<file path="src/rtl/lock_pkg.sv">
// Shared types and helpers for the combination-lock sequencing controller.
package lock_pkg;

    localparam int CODE_W_DEFAULT = 16;

    typedef enum logic [2:0] {
        ST_UNSET   = 3'd0,
        ST_LOCKED  = 3'd1,
        ST_CHECK   = 3'd2,
        ST_OPEN    = 3'd3,
        ST_LOCKOUT = 3'd4
    } state_t;

    // Wide enough to hold max(open, lockout) - 1, never narrower than one bit.
    function automatic int timer_width(input int open_cycles, input int lockout_cycles);
        int longest;
        longest = (open_cycles > lockout_cycles) ? open_cycles : lockout_cycles;
        return (longest <= 1) ? 1 : $clog2(longest);
    endfunction

endpackage

</file>
<file path="src/rtl/lock_timer.sv">
// Loadable down-counter that saturates at zero; shared by the OPEN and LOCKOUT windows.
module lock_timer #(
    parameter int W = 4
) (
    input  logic         clk,
    input  logic         reset_n,
    input  logic         load,
    input  logic [W-1:0] load_val,
    input  logic         en,
    output logic         zero
);

    logic [W-1:0] count;

    // NOTE: sequential state uses non-blocking assignments so every flop samples pre-edge values.
    always_ff @(posedge clk or negedge reset_n) begin
        if (!reset_n) begin
            count <= '0;
        end else if (load) begin
            count <= load_val;
        end else if (en && (count != '0)) begin
            count <= count - 1'b1;
        end
    end

    assign zero = (count == '0);

endmodule

</file>
<file path="src/rtl/lock_seq_ctrl.sv">
// Sequencing controller for the combination lock: enrol, attempt/compare,
// timed unlock window and retry limit with timed lockout.
module lock_seq_ctrl
    import lock_pkg::*;
#(
    parameter int CODE_W         = CODE_W_DEFAULT,
    parameter int MAX_TRIES      = 3,
    parameter int OPEN_CYCLES    = 8,
    parameter int LOCKOUT_CYCLES = 16
) (
    input  logic                           clk,
    input  logic                           reset_n,
    input  logic [CODE_W-1:0]              code_in,
    input  logic                           code_valid,
    input  logic                           enroll,
    input  logic                           relock,
    output logic                           code_ready,
    output logic                           unlock,
    output logic                           alarm,
    output logic                           match_pulse,
    output logic                           fail_pulse,
    output logic [$clog2(MAX_TRIES+1)-1:0] tries_left,
    output logic [2:0]                     state_o
);

    localparam int TRIES_W = $clog2(MAX_TRIES + 1);
    localparam int TIMER_W = timer_width(OPEN_CYCLES, LOCKOUT_CYCLES);

    state_t               state, next_state;
    logic [CODE_W-1:0]    stored, candidate;
    logic [TRIES_W-1:0]   next_tries;
    logic                 store_en, cand_en, match_d, fail_d;
    logic                 timer_load, timer_en, timer_zero;
    logic [TIMER_W-1:0]   timer_val;
    logic                 xfer;

    lock_timer #(.W(TIMER_W)) u_timer (
        .clk      (clk),
        .reset_n  (reset_n),
        .load     (timer_load),
        .load_val (timer_val),
        .en       (timer_en),
        .zero     (timer_zero)
    );

    assign code_ready = (state == ST_UNSET) || (state == ST_LOCKED) || (state == ST_OPEN);
    assign xfer       = code_valid && code_ready;
    assign timer_en   = (state == ST_OPEN) || (state == ST_LOCKOUT);
    assign state_o    = state;

    always_comb begin
        // NOTE: every output of this block gets a default first, so no path can infer a latch.
        next_state = state;
        next_tries = tries_left;
        store_en   = 1'b0;
        cand_en    = 1'b0;
        match_d    = 1'b0;
        fail_d     = 1'b0;
        timer_load = 1'b0;
        timer_val  = '0;

        unique case (state)
            ST_UNSET: begin
                if (xfer && enroll) begin
                    store_en   = 1'b1;
                    next_state = ST_LOCKED;
                end
            end
            ST_LOCKED: begin
                if (xfer && enroll) begin
                    fail_d = 1'b1;
                end else if (xfer) begin
                    cand_en    = 1'b1;
                    next_state = ST_CHECK;
                end
            end
            ST_CHECK: begin
                if (candidate == stored) begin
                    next_state = ST_OPEN;
                    match_d    = 1'b1;
                    next_tries = TRIES_W'(MAX_TRIES);
                    timer_load = 1'b1;
                    timer_val  = TIMER_W'(OPEN_CYCLES - 1);
                end else if (tries_left > TRIES_W'(1)) begin
                    next_tries = tries_left - 1'b1;
                    fail_d     = 1'b1;
                    next_state = ST_LOCKED;
                end else begin
                    next_tries = '0;
                    fail_d     = 1'b1;
                    timer_load = 1'b1;
                    timer_val  = TIMER_W'(LOCKOUT_CYCLES - 1);
                    next_state = ST_LOCKOUT;
                end
            end
            ST_OPEN: begin
                // Early exits clear the timer so it rests at zero while LOCKED.
                if (xfer && enroll) begin
                    store_en   = 1'b1;
                    timer_load = 1'b1;
                    next_state = ST_LOCKED;
                end else if (relock) begin
                    timer_load = 1'b1;
                    next_state = ST_LOCKED;
                end else if (timer_zero) begin
                    next_state = ST_LOCKED;
                end
            end
            ST_LOCKOUT: begin
                if (timer_zero) begin
                    next_tries = TRIES_W'(MAX_TRIES);
                    next_state = ST_LOCKED;
                end
            end
            default: next_state = ST_UNSET;
        endcase
    end

    always_ff @(posedge clk or negedge reset_n) begin
        if (!reset_n) begin
            // NOTE: the stored code is reset too, so a reset always forces re-enrolment.
            state       <= ST_UNSET;
            stored      <= '0;
            candidate   <= '0;
            tries_left  <= TRIES_W'(MAX_TRIES);
            unlock      <= 1'b0;
            alarm       <= 1'b0;
            match_pulse <= 1'b0;
            fail_pulse  <= 1'b0;
        end else begin
            state       <= next_state;
            if (store_en) stored    <= code_in;
            if (cand_en)  candidate <= code_in;
            tries_left  <= next_tries;
            unlock      <= (next_state == ST_OPEN);
            alarm       <= (next_state == ST_LOCKOUT);
            match_pulse <= match_d;
            fail_pulse  <= fail_d;
        end
    end

endmodule

</file>
<file path="config.mk">
export PLATFORM = asap7
export DESIGN_NAME = lock_seq_ctrl
export DESIGN_NICKNAME = d
export VERILOG_FILES = /design/src/rtl/lock_pkg.sv /design/src/rtl/lock_timer.sv /design/src/rtl/lock_seq_ctrl.sv
export SDC_FILE = /design/constraint.sdc
export NUM_CORES = 1
export LEC_CHECK = 0
export BUFFER_PORTS_ARGS = -buffer_cell BUFx2_ASAP7_75t_R
export CAP_MARGIN = 20
export CORE_UTILIZATION = 28
export CORNER = WC
export CTS_CLUSTER_DIAMETER = 50
export DETAILED_ROUTE_END_ITERATION = 16
export GPL_TIMING_DRIVEN = 0
export PLACE_DENSITY = 0.49
export REMOVE_ABC_BUFFERS = 1
export SLEW_MARGIN = 10
export SYNTH_ARGS = -nofsm -noshare
export SYNTH_HDL_FRONTEND = slang
export SYNTH_SLANG_ARGS = --single-unit
</file>
<file path="constraint.sdc">
# times in ps, capacitances in fF
create_clock -name clk -period 705 [get_ports clk]
set_input_delay 0 -clock clk [delete_from_list [all_inputs] [get_ports clk]]
set_output_delay 0 -clock clk [all_outputs]
set_load 3 [all_outputs]
</file>
<file path="asap7_excerpts/config.mk">
# Some lines of asap7/config.mk
# A value set with ?= is a default, which the design's own settings replace.
export DONT_USE_CELLS          = *x1p*_ASAP7* *xp*_ASAP7*
export DONT_USE_CELLS          += SDF* ICG*
export IO_PLACER_H             ?= M4
export IO_PLACER_V             ?= M5
export PLACE_DENSITY ?= 0.60
export MIN_ROUTING_LAYER       ?= M2
export MIN_CLK_ROUTING_LAYER   ?= M4
export MAX_ROUTING_LAYER       ?= M7
</file>
<file path="asap7_excerpts/tech.lef">
# Some lines of asap7/lef/asap7_tech_1x_201209.lef
LAYER M1
  TYPE ROUTING ;
  DIRECTION VERTICAL ;
  PITCH 0.036 ;
  WIDTH 0.018 ;
END M1
LAYER M2
  TYPE ROUTING ;
  DIRECTION HORIZONTAL ;
  WIDTH 0.018 ;
  PITCH 0.045 0.036 ;
END M2
LAYER M3
  TYPE ROUTING ;
  DIRECTION VERTICAL ;
  PITCH 0.036 ;
  WIDTH 0.018 ;
END M3
LAYER M4
  TYPE ROUTING ;
  DIRECTION HORIZONTAL ;
  PITCH 0.048 ;
  WIDTH 0.024 ;
END M4
LAYER M5
  TYPE ROUTING ;
  DIRECTION VERTICAL ;
  PITCH 0.048 ;
  WIDTH 0.024 ;
END M5
LAYER M6
  TYPE ROUTING ;
  DIRECTION HORIZONTAL ;
  PITCH 0.064 ;
  WIDTH 0.032 ;
END M6
LAYER M7
  TYPE ROUTING ;
  DIRECTION VERTICAL ;
  PITCH 0.064 ;
  WIDTH 0.032 ;
  TYPE ROUTING ;
  DIRECTION VERTICAL ;
END M7
# Some lines of asap7/lef/asap7sc7p5t_28_R_1x_220121a.lef
SITE asap7sc7p5t
  CLASS CORE ;
  SIZE 0.054 BY 0.270 ;
END asap7sc7p5t
</file>
<file path="asap7_excerpts/setRC.tcl">
# Some lines of asap7/setRC.tcl
# Resistance in kohm and capacitance in fF, per um of wire. Final timing uses extracted values instead.
set_layer_rc -layer M2 -resistance 4.62311E-02 -capacitance 1.84542E-01
set_layer_rc -layer M3 -resistance 3.63251E-02 -capacitance 1.53955E-01
set_layer_rc -layer M4 -resistance 2.03083E-02 -capacitance 1.89434E-01
set_layer_rc -layer M5 -resistance 1.93005E-02 -capacitance 1.71593E-01
set_layer_rc -layer M6 -resistance 1.18619E-02 -capacitance 1.76146E-01
set_layer_rc -layer M7 -resistance 1.25311E-02 -capacitance 1.47030E-01
set_wire_rc -signal -resistance 3.23151E-02 -capacitance 1.73323E-01
set_wire_rc -clock -resistance 5.13971E-02 -capacitance 1.44549E-01
</file>
<file path="asap7_excerpts/cells.lib">
/* An excerpt, not the whole library; the values are those that the flow read. It holds, for a
   selection of cell families, the type with the most total area after synthesis (run 1). It also
   covers part of the worst setup path after synthesis (run 1). Some of that path's arcs have their
   delay table, in full. Where several tables fit an arc's edges, the slowest sets its delay; tables
   that set no delay on this path are left out. Units and nominal conditions, the same in each file,
   are given once. Other cells, attributes and tables are omitted. */
/* asap7/lib/NLDM/asap7sc7p5t_AO_RVT_SS_nldm_211120.lib.gz */
library (asap7sc7p5t_AO_RVT_SS_nldm_211120) {
  delay_model : table_lookup;
  capacitive_load_unit (1,ff);
  leakage_power_unit : "1pW";
  time_unit : "1ps";
  voltage_unit : "1V";
  nom_temperature : 100;
  nom_voltage : 0.63;
  operating_conditions (PVT_0P63V_100C) {
    process : 1;
    temperature : 100;
    voltage : 0.63;
  }
  cell (AO21x1_ASAP7_75t_R) {
    area : 0.08748;
    leakage_power () {
      value : 1595.57;
    }
    pin (Y) {
      direction : output;
      function : "(A1 * A2) + (B)";
    }
    pin (A1) {
      direction : input;
      capacitance : 0.514506;
    }
    pin (A2) {
      direction : input;
      capacitance : 0.528252;
    }
    pin (B) {
      direction : input;
      capacitance : 0.529141;
    }
  }
}
/* asap7/lib/NLDM/asap7sc7p5t_SEQ_RVT_SS_nldm_220123.lib */
library (asap7sc7p5t_SEQ_RVT_SS_nldm_220123) {
  cell (DFFASRHQNx1_ASAP7_75t_R) {
    area : 0.37908;
    leakage_power () {
      value : 4004.39;
    }
    pin (QN) {
      direction : output;
      function : "IQN";
    }
    pin (CLK) {
      direction : input;
      capacitance : 0.433982;
    }
    pin (D) {
      direction : input;
      capacitance : 0.527811;
    }
    pin (RESETN) {
      direction : input;
      capacitance : 0.704025;
    }
    pin (SETN) {
      direction : input;
      capacitance : 1.02641;
    }
    ff (IQN,IQNN) {
      clear : "!SETN";
      clocked_on : "CLK";
      next_state : "!D";
      preset : "!RESETN";
    }
  }
}
/* asap7/lib/NLDM/asap7sc7p5t_SIMPLE_RVT_SS_nldm_211120.lib.gz */
library (asap7sc7p5t_SIMPLE_RVT_SS_nldm_211120) {
  lu_table_template (delay_template_7x7_x1) {
    variable_1 : input_net_transition;
    variable_2 : total_output_net_capacitance;
  }
  cell (NOR2x1_ASAP7_75t_R) {
    area : 0.08748;
    leakage_power () {
      value : 1352.53;
    }
    pin (Y) {
      direction : output;
      function : "(!A * !B)";
      timing () {
        related_pin : "A";
        timing_sense : negative_unate;
        timing_type : combinational;
        cell_rise (delay_template_7x7_x1) {
          index_1 ("5, 10, 20, 40, 80, 160, 320");
          index_2 ("0.72, 1.44, 2.88, 5.76, 11.52, 23.04, 46.08");
          values ( \
            "13.9447, 18.5948, 27.7935, 46.1048, 82.6606, 155.765, 301.882", \
            "15.5768, 20.2614, 29.4979, 47.8339, 84.4189, 157.523, 303.64", \
            "18.4022, 23.1218, 32.4145, 50.7577, 87.365, 160.451, 306.575", \
            "22.2957, 27.9085, 37.6717, 56.067, 92.5607, 165.852, 312.005", \
            "26.8562, 33.9783, 45.6601, 66.0198, 102.768, 176.001, 321.897", \
            "31.4828, 40.9986, 56.349, 81.5461, 122.905, 196.282, 341.894", \
            "34.6355, 47.5962, 68.7047, 101.421, 152.659, 235.855, 382.04" \
          );
        }
      }
    }
    pin (A) {
      direction : input;
      capacitance : 0.940205;
    }
    pin (B) {
      direction : input;
      capacitance : 0.955654;
    }
  }
  cell (OR4x1_ASAP7_75t_R) {
    area : 0.10206;
    pin (Y) {
      direction : output;
      function : "(A) + (B) + (C) + (D)";
      timing () {
        related_pin : "D";
        timing_sense : positive_unate;
        timing_type : combinational;
        cell_fall (delay_template_7x7_x1) {
          index_1 ("5, 10, 20, 40, 80, 160, 320");
          index_2 ("0.72, 1.44, 2.88, 5.76, 11.52, 23.04, 46.08");
          values ( \
            "56.8821, 63.1783, 73.3117, 90.016, 119.582, 175.923, 287.422", \
            "57.9101, 64.2198, 74.318, 91.0416, 120.609, 176.954, 288.462", \
            "59.705, 66.0229, 76.118, 92.8381, 122.403, 178.752, 290.258", \
            "62.8918, 69.2171, 79.3043, 96.0238, 125.631, 181.93, 293.455", \
            "68.3739, 74.7798, 84.9038, 101.72, 131.353, 187.615, 299.114", \
            "75.2236, 81.9544, 92.5313, 109.861, 140.027, 196.596, 308.073", \
            "85.4376, 92.6479, 103.887, 121.816, 152.666, 209.758, 321.758" \
          );
        }
      }
    }
    pin (A) {
      direction : input;
      capacitance : 0.553988;
    }
    pin (B) {
      direction : input;
      capacitance : 0.50988;
    }
    pin (C) {
      direction : input;
      capacitance : 0.505853;
    }
    pin (D) {
      direction : input;
      capacitance : 0.524946;
    }
  }
  cell (XOR2x1_ASAP7_75t_R) {
    area : 0.17496;
    pin (Y) {
      direction : output;
      function : "(A * !B) + (!A * B)";
      timing () {
        related_pin : "B";
        timing_sense : positive_unate;
        timing_type : combinational;
        when : "!A";
        cell_fall (delay_template_7x7_x1) {
          index_1 ("5, 10, 20, 40, 80, 160, 320");
          index_2 ("0.72, 1.44, 2.88, 5.76, 11.52, 23.04, 46.08");
          values ( \
            "34.0332, 37.1332, 42.1206, 50.5111, 65.3507, 93.6143, 149.451", \
            "35.2171, 38.2015, 43.2339, 51.7036, 66.5736, 94.9082, 150.749", \
            "37.8011, 41.0106, 45.9376, 54.6479, 69.5046, 97.8291, 153.629", \
            "44.1663, 47.1082, 52.0618, 60.5149, 75.484, 103.759, 159.569", \
            "54.2152, 57.4548, 62.6351, 71.4551, 86.5002, 114.394, 170.184", \
            "68.4753, 71.8953, 77.3799, 86.3803, 101.754, 130.313, 185.925", \
            "86.7939, 90.6213, 96.6271, 106.282, 122.179, 150.953, 207.015" \
          );
        }
      }
    }
    pin (A) {
      direction : input;
      capacitance : 1.40758;
    }
    pin (B) {
      direction : input;
      capacitance : 1.41527;
    }
  }
  cell (XOR2x2_ASAP7_75t_R) {
    area : 0.16038;
    leakage_power () {
      value : 3291.53;
    }
    pin (Y) {
      direction : output;
      function : "(A * !B) + (!A * B)";
    }
    pin (A) {
      direction : input;
      capacitance : 0.847255;
    }
    pin (B) {
      direction : input;
      capacitance : 0.901156;
    }
  }
}
</file>
* Cells and area after synthesis (run 1), for the excerpt's cell types
** Instances and area
- DFFASRHQNx1 :: number 44, area 16.680 µm²
- AO21x1 :: number 37, area 3.237 µm²
- NOR2x1 :: number 36, area 3.149 µm²
- XOR2x2 :: number 14, area 2.245 µm²
- OR4x1 :: number 4, area 0.408 µm²
- XOR2x1 :: number 2, area 0.350 µm²
- other types (23) :: number 70, area 6.240 µm²
- all cells :: number 207, area 32.309 µm²

* Slew, load and delay along the worst setup path after synthesis (run 1)
OpenSTA, ideal clock, no wires.
** Start of the path
- Path type :: reg-to-reg
- Launch clock arrival :: 0.0 ps
** Arcs
- DFFASRHQNx1 :: timing arc CLK->QN, edge in and out rise->fall, input transition 0.0 ps, output load 2.31 fF, arc delay 96.4 ps, arrival at the output 96.4 ps
- XOR2x1 :: timing arc B->Y, edge in and out fall->fall, input transition 54.1 ps, output load 0.52 fF, arc delay 46.9 ps, arrival at the output 143.3 ps
- OR4x1 :: timing arc D->Y, edge in and out fall->fall, input transition 23.7 ps, output load 0.48 fF, arc delay 58.2 ps, arrival at the output 201.5 ps
- OR5x1 :: timing arc A->Y, edge in and out fall->fall, input transition 19.9 ps, output load 3.90 fF, arc delay 85.5 ps, arrival at the output 287.0 ps
- NOR2x1 :: timing arc A->Y, edge in and out fall->rise, input transition 58.6 ps, output load 1.79 fF, arc delay 33.3 ps, arrival at the output 320.3 ps
- AO32x1 :: timing arc B1->Y, edge in and out rise->rise, input transition 42.6 ps, output load 0.51 fF, arc delay 43.0 ps, arrival at the output 363.3 ps
- BUFx2 :: timing arc A->Y, edge in and out rise->rise, input transition 19.3 ps, output load 0.53 fF, arc delay 26.3 ps, arrival at the output 389.5 ps
** End of the path
- Arrival time :: 389.5 ps
- Required time :: 671.7 ps
- Setup slack :: 282.2 ps

==> results by group, run 1 <==
CTS
  – CTS sink count: 44
  – Total CTS buffers: 5
  – Clock slew at reported path FFs: 38 ps
  – TritonCTS clock tree: built
  – Clock latency on the worst-skew pair: 84 ps
  – CTS Buffer Depth: 2
  – H-tree Lvls: 2
  – Postcts setup bufs: 0
  – Root Driver: BUFx4

Routing
  – M4 wire len: 38 um
  – Drc violations: 0
  – M3 routed WL: 291 um
  – Wire length on M2: 244 um
  – Total number of vias: 2292
  – DRT Pass-1 Iters: 3
  – Drt total wl: 590 um
  – Post-DRT Antenna Nets: 0
  – Vias per Instance: 5.37
  – Drt initial violations: 79
  – Routed WL per cell: 1.38 um

Timing
  – Worst-margin pin slew: 235 ps
  – Min cycle time layout: 496 ps
  – Pins Over Slew Limit: 0
  – Final hold vios: 0
  – Final WS setup: 209 ps
  – Final Setup Violations: 0
  – Final setup TNS: 0 ps
  – FMAX: 2.02 GHz
  – RSZ-0062 raised after global routing: no
  – Period utilization: 70.3%
  – Max_slew headroom: 26.5%
  – Final Skew: 6.38 ps

Logic synthesis
  – Async S/R FF share, synth: 100%
  – Post-synthesis adder-cell area fraction: 0%
  – Post-Syn Area: 32.3 um2
  – Yosys top cell by area: DFFASRHQNx1
  – Synth Area per Inst: 0.156 um2
  – Post-synth top cells: 44 x DFFASRHQNx1, 37 x AO21x1, 36 x NOR2x1
  – Simple-Gate Fraction of Synth Area: 16.2%
  – Flops & latches, synth: 44
  – Yosys top cell area share: 51.6%
  – XOR/XNOR Fraction of Synth Area: 8.53%
  – Post-Syn Instances: 207
  – Post-synthesis sequential area ratio: 51.6%
  – Synth cell types: 29
  – Compound-cell area share of the yosys netlist: 17.8%
  – Top cells by area, synth: DFFASRHQNx1 52%, AO21x1 10%, NOR2x1 9.7%
  – Yosys warns: 1
  – Largest family of logic cells by synthesized area: compound AO/OA/AOI/OAI gates
  – Post-synth top flop: DFFASRHQNx1
  – Most frequent cell after synthesis: DFFASRHQNx1

Layout
  – Area grow syn2layout: 36.6%
  – ANT cells: 0
  – Share of layout cells above drive strength 1: 42.4%
  – Nets: 369

Placed design
  – DP HPWL: 381 um
  – Final Wtd Congestion: 0.508
  – Worst slack at placement: 238 ps
  – IO Port Bufs: 30

Global route
  – Overflow after GRT: 0
  – GRT Total Usage: 4.63%
  – Largest net degree at the start of global routing: 43
  – Vias in the first global route: 2266
  – First-pass GRT wire length: 1000 um

Floorplan
  – Num rows: 39
  – Initial core utilization: 28.7%
  – Die height: 12.7 um
  – DIE AREA: 162 um2
  – IO Pins: 31
  – Core Area: 113 um2
  – Die W: 12.7 um

Setup path
  – Worst Path Arrival: 553 ps
  – Crit path launch type: register
  – Crit path capture type: register
  – CP required: 763 ps
  – Flop-to-flop setup slack: 209 ps
  – Max Fanout on Critical Path: 9
  – Crit Path Class: reg2reg

Power
  – P_sw: 95.4 uW
  – Combinational Power Share: 46.7%
  – Peak VDD IR: 1420 uV
  – Flop pwr share: 41.2%
  – Clk network pwr share: 12.1%
  – Leakage: 0.399 uW
  – Internal power: 192 uW
  – Switch share: 33.1%
  – Power per standard cell area: 6530 nW/um2

Job
  – Max-cap viol count: 0

Worst hold path
  – Min-delay worst type: in2reg

Run status
  – Status: finished, final reports clean
==> per-stage QoR <==
step | area [um2] | util (%) | power [uW] | instances | hold WS [ps]
after CTS | 44.1 | 39.2 | 289 | 427 | 4.81
after global routing | 44.1 | 39.2 | 300 | 427 | 7.10
after floorplan | 33.0 | - | 219 | 235 | -42.8
after global placement | 37.5 | 33.3 | 237 | 343 | 38.1
final | 44.1 | 39.2 | 288 | 427 | 6.54
after detailed placement | 37.9 | 33.7 | 239 | 347 | 38.4
==> critical path: stages (launching register included) <==
cell and delay [ps]:
DFFASRHQNx1 132, INVx2 46, AND5x1 100, BUFx6f 52
BUFx3 37, BUFx4f 39, AO21x1 33, BUFx2 26
==> final cells by class <==
cell class,count,area (um2)
clock inverter,2,0.175
inverter,14,0.656
tie,44,1.92
tap,78,2.27
multi-input combinational,133,13.7
sequential,44,16.7
timing repair buffer,106,7.99
fill,565,68.5
clock buffer,6,0.685
==> power groups by stage <==
stage	Combinational, uW	Sequential (uW)	Clock (uW)
after global routing	142	121	37.2
after global placement	117	120	0
after detailed placement	118	120	0
final	135	119	34.7
after floorplan	101	118	0
after CTS	135	119	35.3
==> final timing paths <==
path | from | endpoint | depth (start not counted)
max in group asynchronous | reset_n | match_pulse$_DFF_PN0_ | 6
setup / recovery | state_o[0]$_DFF_PN0_ | candidate[6]$_DFFE_PN0P_ | 7
setup reg to reg | state_o[0]$_DFF_PN0_ | candidate[6]$_DFFE_PN0P_ | 7
hold / removal | enroll | unlock$_DFF_PN0_ | 4
min in group asynchronous | reset_n | tries_left[0]$_DFFE_PN1P_ | 6
hold reg to reg | candidate[15]$_DFFE_PN0P_ | candidate[15]$_DFFE_PN0P_ | 2
==> kinds of logic (layout without fill, tap and decap cells) <==
logic type | Yosys count | count (layout)
AO/OA/AOI/OAI | 58 | 58
AND/OR/NAND/NOR | 58 | 58
flip-flops | 44 | 44
buffers and inverters | 29 | 128
XOR/XNOR | 17 | 17
other | 1 | 44
==> timing repair <==
action                                 in CTS  in global routing
endpoints found under the hold margin      78                  0
hold buffers                               72                  0
setup endpoints to repair                   0                  0
==> sequential cells by signal, summed over array words and instances (netlist names), 2 cells and up <==
name / flops
stored: 16
tries_left: 2
candidate: 16
state_o: 2
u_timer.count: 4
==> layer usage <==
metal | GRT usage (%) | vias to the layer above | part of all wire (%)
M7 | 0 | - | 0
M6 | 0 | 0 | 0
M5 | 1.29 | 0 | 2.7
M4 | 1.61 | 18 | 6.4
M3 | 9.32 | 84 | 49
M2 | 10.4 | 1262 | 41
M1 | - | 928 | -
==> cell usage in the layout (no fill, tap or decap), drive strengths merged, types with 5 or more instances in the layout <==
cell,synthesis,final
BUF,15,112
OA21,5,5
INV,14,16
AO21,37,37
XOR2,16,16
AND2,5,5
TIEHI,1,44
AND3,5,5
DFFASRHQN,44,44
NOR2,36,36
No activity file was read; power rests on OpenSTA's default activity.
==> run 2: changes to the inputs <==
--- a/config.mk
+++ b/config.mk
@@ -5,6 +5,7 @@
 export SDC_FILE = /design/constraint.sdc
 export NUM_CORES = 1
 export LEC_CHECK = 0
+export ABC_AREA = 1
 export BUFFER_PORTS_ARGS = -buffer_cell BUFx2_ASAP7_75t_R
 export CAP_MARGIN = 20
 export CORE_UTILIZATION = 28
==> constraint.sdc (replaced) <==
# times in ps, capacitances in fF
create_clock -name clk -period 460 [get_ports clk]
set_input_delay 0 -clock clk [delete_from_list [all_inputs] [get_ports clk]]
set_output_delay 0 -clock clk [all_outputs]
set_load 3 [all_outputs]
==> results by group, run 2 <==
Floorplan
  – Num rows: 41 (+5.1%)
  – Core Area: 123 um2 (+9.4%)
  – Die W: 13.2 um (+3.4%)
  – IO Pins: 31 (unchanged)
  – DIE AREA: 173 um2 (+6.8%)
  – Initial core utilization: 28.4% (-0.33 points)
  – Die height: 13.2 um (+3.4%)

CTS
  – Clock latency on the worst-skew pair: 82 ps (about the same)
  – Postcts setup bufs: 0 (unchanged)
  – CTS Buffer Depth: 2 (unchanged)
  – Total CTS buffers: 5 (unchanged)
  – CTS sink count: 44 (unchanged)
  – TritonCTS clock tree: built
  – Root Driver: BUFx4
  – Clock slew at reported path FFs: 39 ps (about the same)
  – Post-CTS sizing: 0
  – H-tree Lvls: 2 (unchanged)

Setup path
  – Register-to-Register Path Depth: 7 (unchanged)
  – FF-to-FF Start: state_o[0]$_DFF_PN0_
  – Critical Path Stages: 7 (unchanged)
  – Max Fanout on Critical Path: 33 (+24)
  – Crit path launch: state_o[0]$_DFF_PN0_
  – CP required: 541 ps (-221 ps)
  – Crit path capture: candidate[1]$_DFFE_PN0P_
  – Reg-to-reg critical path endpoint: candidate[1]$_DFFE_PN0P_
  – Crit Path Class: reg2reg
  – Cell family with most CP delay: simple AND/OR/NAND/NOR gates
  – Worst Path Arrival: 529 ps (-24 ps)
  – Flop-to-flop setup slack: 12 ps (-197 ps)
  – Crit path cell chain: INVx3 > OA21x2 > AND3x1 > AND2x4 > NOR2x1 > AO21x1 > BUFx2
  – Critical path's slowest cell: DFFASRHQNx1
  – WP buf/inv: 2 (-3)
  – Crit path capture type: register
  – Crit path launch type: register
  – Slowest stage delay, CP: 131 ps (about the same)

Logic synthesis
  – Flops & latches, synth: 44 (unchanged)
  – Synth cell types: 30 (+3.4%)
  – Yosys top cell by area: DFFASRHQNx1
  – Post-synth top cells: 48 x NOR2x1, 44 x DFFASRHQNx1, 23 x AO21x1
  – Post-synth top flop: DFFASRHQNx1
  – Top cells by area, synth: DFFASRHQNx1 48%, NOR2x1 12%, XOR2x2 8.3%
  – Async S/R FF share, synth: 100% (unchanged)
  – Post-Syn Instances: 230 (+11%)
  – Most frequent cell after synthesis: NOR2x1
  – Yosys top cell area share: 47.7% (-3.9 points)
  – Post-Syn Area: 34.9 um2 (+8.1%)
  – Synth Area per Inst: 0.152 um2 (-2.7%)
  – Yosys warns: 1 (unchanged)
  – Post-synthesis sequential area ratio: 47.7% (-3.9 points)

Power
  – Pwr Total: 509 uW (+77%)
  – Peak VDD IR: 4720 uV (+230%)
  – Leakage: 0.431 uW (+7.9%)
  – Power per standard cell area: 11000 nW/um2 (+69%)

Routing
  – Drc violations: 0 (unchanged)
  – Drt total wl: 647 um (+9.7%)
  – Drt initial violations: 51 (-35%)
  – Total number of vias: 2429 (+6.0%)
  – Routed WL per cell: 1.43 um (+3.8%)
  – Post-DRT Antenna Nets: 0 (unchanged)
  – Vias per Instance: 5.39 (+0.34%)
  – DRT Pass-1 Iters: 2 (-1)

Timing
  – Final Setup Violations: 0 (unchanged)
  – Worst-margin pin slew: 135 ps (-99.7 ps)
  – Final Skew: 5.21 ps (-1.17 ps)
  – Hold WS: 1.92 ps (-4.62 ps)
  – Max_slew headroom: 57.7% (+31 points)
  – Final hold vios: 0 (unchanged)
  – Pins Over Slew Limit: 0 (unchanged)
  – RSZ-0062 raised after global routing: no
  – Final WS setup: 12.1 ps (-197 ps)
  – Min cycle time layout: 448 ps (-47.6 ps)
  – FMAX: 2.23 GHz (+11%)
  – Period utilization: 97.4% (+27 points)

Layout
  – ANT cells: 0 (unchanged)
  – Most common cell after layout, fill and taps aside: BUFx2
  – Nets: 390 (+5.7%)
  – Share of layout cells above drive strength 1: 42.0% (-0.40 points)
  – Area grow syn2layout: 32.2%
  – Final non-filler cell total: 451 (+5.6%)
  – Leading registers by flop count: candidate: 16 flops, stored: 16 flops, u_timer.count: 4 flops
  – Final Util: 37.5% (-1.7 points)
  – Multi-input logic area: 15.7 um2 (+15%)
  – Commonest non-fill, non-tap cells in the layout: 96 x BUFx2, 48 x NOR2x1, 44 x DFFASRHQNx1, 44 x TIEHIx1, 23 x AO21x1
  – Number of fill cells: 660 (+17%)
  – Storage cell area: 16.7 um2 (unchanged)

Placed design
  – Final Wtd Congestion: 0.511 (+0.61%)
  – DP HPWL: 417 um (+9.5%)
  – Worst slack at placement: -7.36 ps (-245 ps)
  – IO Port Bufs: 30 (unchanged)
  – Placed insts: 376 (+8.4%)

Global route
  – First-pass GRT wire length: 1100 um (+10%)
  – Largest net degree at the start of global routing: 34 (-21%)
  – GRT Total Usage: 4.80% (+0.17 points)
  – Vias in the first global route: 2374 (+4.8%)
  – Overflow after GRT: 0 (unchanged)

Run status
  – Status: finished, final reports clean

Worst hold path
  – Min-delay worst type: in2reg

Job
  – Max-cap viol count: 0 (unchanged)
-- run 2: worst min path at each step --
stage	from	endpoint	slack, ps	depth (start not counted)
detailed placement	reset_n	state_o[0]$_DFF_PN0_	8	1
finish	relock	unlock$_DFF_PN0_	2	5
CTS	code_in[9]	stored[9]$_DFFE_PN0P_	0.009	4
global placement	code_in[11]	candidate[11]$_DFFE_PN0P_	38	2
floorplan	reset_n	tries_left[0]$_DFFE_PN1P_	-43	0
global route	code_in[14]	stored[14]$_DFFE_PN0P_	0.1	4
-- run 2: repair_timing --
item	in CTS	in global routing
endpoints found under the hold margin	64	4
setup endpoints to repair	16	0
hold buffers	63	4
-- run 2: cell type report --
cell class              count  area share, %
tie cells                  44           4.17
clock buffers               6           1.55
flip-flops and latches     44           36.1
repair buffers             99           16.4
inverters                  23           2.37
clock inverters             1          0.189
well taps                  82           5.18
multi-input cells         152           34.1
-- run 2: power by group --
part	switching [uW]	leakage, uW	internal, uW	total, uW
sequential	35.5	0.100	146	182
combinational	119	0.317	154	273
clock	30.0	0.0139	23.5	53.5
total	185	0.431	324	509
-- run 2: routing by layer --
layer | track usage, % | wire [um] | up-vias
M2 | 11.6 | 296 | 1367
M1 | - | - | 968
M7 | 0 | 0 | -
M3 | 9.31 | 306 | 79
M6 | 0 | 0 | 0
M4 | 1.25 | 28 | 15
M5 | 1.39 | 17 | 0
-- run 2: kinds of logic after synthesis --
group,share of synthesized area [%]
DFF,47.7
AOI/OAI and AO/OA,16.4
buffers and inverters,7.39
other,0.125
xor gates and xnor gates,8.26
and+or+nand+nor,20.1
-- run 2: per-stage QoR --
stage	cell area, um2	setup TNS, ps
detailed placement	40.4	-92.4
global placement	39.9	-79.2
floorplan	35.3	0
finish	46.2	0
CTS	45.9	0
global route	46.2	0
-- run 2: worst reg2reg max path, delay by kind of cell, from the launching register on --
kind | cells | stage delay [ps]
buffers and inverters | 2 | 57
DFF | 1 | 131
and+or+nand+nor | 3 | 176
AOI/OAI and AO/OA | 2 | 83
==> run 3: changes to the inputs <==
--- a/config.mk
+++ b/config.mk
@@ -13,7 +13,6 @@
 export CTS_CLUSTER_DIAMETER = 50
 export DETAILED_ROUTE_END_ITERATION = 16
 export GPL_TIMING_DRIVEN = 0
-export PLACE_DENSITY = 0.49
 export REMOVE_ABC_BUFFERS = 1
 export SLEW_MARGIN = 10
 export SYNTH_ARGS = -nofsm -noshare
==> results by group, run 3 (synthesis results as in run 2) <==
Setup path
  – Register-to-Register Path Depth: 7 (unchanged)
  – Crit Path Class: reg2reg
  – Flop-to-flop setup slack: 19 ps (+7 ps)
  – WP buf/inv: 2 (unchanged)
  – Slowest stage delay, CP: 130 ps (about the same)
  – Crit path cell chain: INVx3 > OA21x2 > AND3x1 > AND2x4 > NOR2x1 > AO21x1 > BUFx2
  – CP required: 540 ps (about the same)
  – Crit path capture type: register
  – Max Fanout on Critical Path: 33 (unchanged)
  – Worst Path Arrival: 521 ps (-8 ps)
  – Critical path's slowest cell: DFFASRHQNx1
  – Cell family with most CP delay: simple AND/OR/NAND/NOR gates
  – FF-to-FF Start: state_o[0]$_DFF_PN0_
  – Crit path launch type: register
  – Reg-to-reg critical path endpoint: candidate[10]$_DFFE_PN0P_
  – Critical Path Stages: 7 (unchanged)

Layout
  – Area grow syn2layout: 31.9%
  – Most common cell after layout, fill and taps aside: BUFx2
  – Leading registers by flop count: candidate: 16 flops, stored: 16 flops, u_timer.count: 4 flops
  – Final Util: 37.4% (-0.095 points)
  – Share of layout cells above drive strength 1: 42.3% (+0.31 points)
  – Nets: 391 (+0.26%)
  – ANT cells: 0 (unchanged)
  – Number of fill cells: 644 (-2.4%)
  – Commonest non-fill, non-tap cells in the layout: 98 x BUFx2, 48 x NOR2x1, 44 x DFFASRHQNx1, 44 x TIEHIx1, 23 x AO21x1

Timing
  – Worst-margin pin slew: 132 ps (-3.30 ps)
  – RSZ-0062 raised after global routing: no
  – Final WS setup: 18.7 ps (+6.60 ps)
  – Final hold vios: 0 (unchanged)
  – Period utilization: 95.9% (-1.4 points)
  – Hold WS: 2.21 ps (+0.286 ps)
  – Pins Over Slew Limit: 0 (unchanged)
  – Final setup TNS: 0 ps (unchanged)
  – Min cycle time layout: 441 ps (-6.60 ps)
  – Final Skew: 5.15 ps (-0.0641 ps)
  – Final Setup Violations: 0 (unchanged)
  – FMAX: 2.27 GHz (+1.5%)
  – Max_slew headroom: 58.7% (+1.0 points)

CTS
  – CTS sink count: 44 (unchanged)
  – Root Driver: BUFx4
  – CTS Buffer Depth: 2 (unchanged)
  – Total CTS buffers: 5 (unchanged)
  – Clock latency on the worst-skew pair: 83 ps (about the same)
  – Postcts setup bufs: 0 (unchanged)
  – TritonCTS clock tree: built
  – H-tree Lvls: 2 (unchanged)
  – Clock slew at reported path FFs: 38 ps (about the same)

Placed design
  – DP HPWL: 395 um (-5.4%)
  – Final Wtd Congestion: 0.532 (+4.0%)
  – Worst slack at placement: -5.12 ps (+2.25 ps)
  – IO Port Bufs: 30 (unchanged)

Global route
  – First-pass GRT wire length: 1060 um (-3.8%)
  – Overflow after GRT: 0 (unchanged)
  – GRT Total Usage: 4.60% (-0.20 points)
  – Largest net degree at the start of global routing: 43 (+26%)
  – Vias in the first global route: 2422 (+2.0%)

Worst hold path
  – Hold path depth: 4 (-1)
  – Min-delay worst type: in2reg
  – Worst hold path startpoint: code_in[1]
  – Worst hold endpoint: stored[1]$_DFFE_PN0P_

Floorplan
  – Die W: 13.2 um (unchanged)
  – Die height: 13.2 um (unchanged)
  – IO Pins: 31 (unchanged)
  – DIE AREA: 173 um2 (unchanged)
  – Initial core utilization: 28.4% (unchanged)
  – Core Area: 123 um2 (unchanged)
  – Num rows: 41 (unchanged)

Routing
  – Vias per Instance: 5.26 (-2.4%)
  – Drt initial violations: 43 (-16%)
  – Drc violations: 0 (unchanged)
  – M4 wire len: 46 um (+64%)
  – Drt total wl: 615 um (-4.9%)
  – Wire length on M2: 252 um (-15%)
  – Total number of vias: 2382 (-1.9%)
  – M3 routed WL: 295 um (-3.6%)
  – Post-DRT Antenna Nets: 0 (unchanged)
  – DRT Pass-1 Iters: 3 (+1)
  – Routed WL per cell: 1.36 um (-5.4%)

Power
  – Pwr Total: 507 uW (-0.39%)
  – Peak VDD IR: 3680 uV (-22%)
  – Leakage: 0.426 uW (-1.1%)
  – Power per standard cell area: 11000 nW/um2 (-0.14%)

Job
  – Max-cap viol count: 0 (unchanged)

Run status
  – Status: finished, final reports clean
-- run 3: cell type report --
type                            instances  area (um2)  area share (%)
Tap cell                               82        2.39            5.19
Tie cell                               44        1.92            4.18
Inverter                               23        1.09            2.37
Clock buffer                            6       0.685            1.49
Multi-Input combinational cell        152        15.7            34.2
Clock inverter                          2       0.175           0.380
Timing Repair Buffer                  100        7.38            16.0
Sequential cell                        44        16.7            36.2
-- run 3: per-layer routing --
layer	GRT usage (%)	share of wire, %	vias up
M1	-	-	971
M4	1.54	7.5	20
M2	10.2	41	1293
M6	0	0	0
M7	0	0	-
M5	1.55	3.4	0
M3	9.24	48	98
-- run 3: where the power goes --
part	internal [uW]	total (uW)	switching (uW)
Sequential	146	182	35.4
Clock	22.9	52.5	29.6
Combinational	153	272	119
Total	323	507	184
-- run 3: worst max-delay path by stage --
stage | from | endpoint | slack [ps]
after global routing | state_o[0]$_DFF_PN0_ | candidate[10]$_DFFE_PN0P_ | 0.6
final | state_o[0]$_DFF_PN0_ | candidate[10]$_DFFE_PN0P_ | 19
after floorplan | state_o[0]$_DFF_PN0_ | stored[10]$_DFFE_PN0P_ | 10
after CTS | state_o[0]$_DFF_PN0_ | candidate[10]$_DFFE_PN0P_ | 21
after detailed placement | state_o[0]$_DFF_PN0_ | stored[6]$_DFFE_PN0P_ | -5
after global placement | state_o[0]$_DFF_PN0_ | stored[11]$_DFFE_PN0P_ | -5
-- run 3: worst reg2reg max path, stage by stage (launching register included) --
cell	delay (ps)
DFFASRHQNx1	130
INVx3	28
OA21x2	44
AND3x1	48
AND2x4	74
NOR2x1	49
AO21x1	38
BUFx2	29
-- run 3: timing repair --
item                                    in CTS  in global routing
hold buffers                                65                  5
hold endpoints to repair                    81                  5
endpoints found under the setup margin      16                  0
-- run 3: stage by stage --
stage	instances	instance area, um2
2_1_floorplan	262	35.3
3_3_place_gp	374	39.9
3_5_place_dp	374	39.9
4_1_cts	448	45.7
5_1_grt	453	46.1
6_report	453	46.1
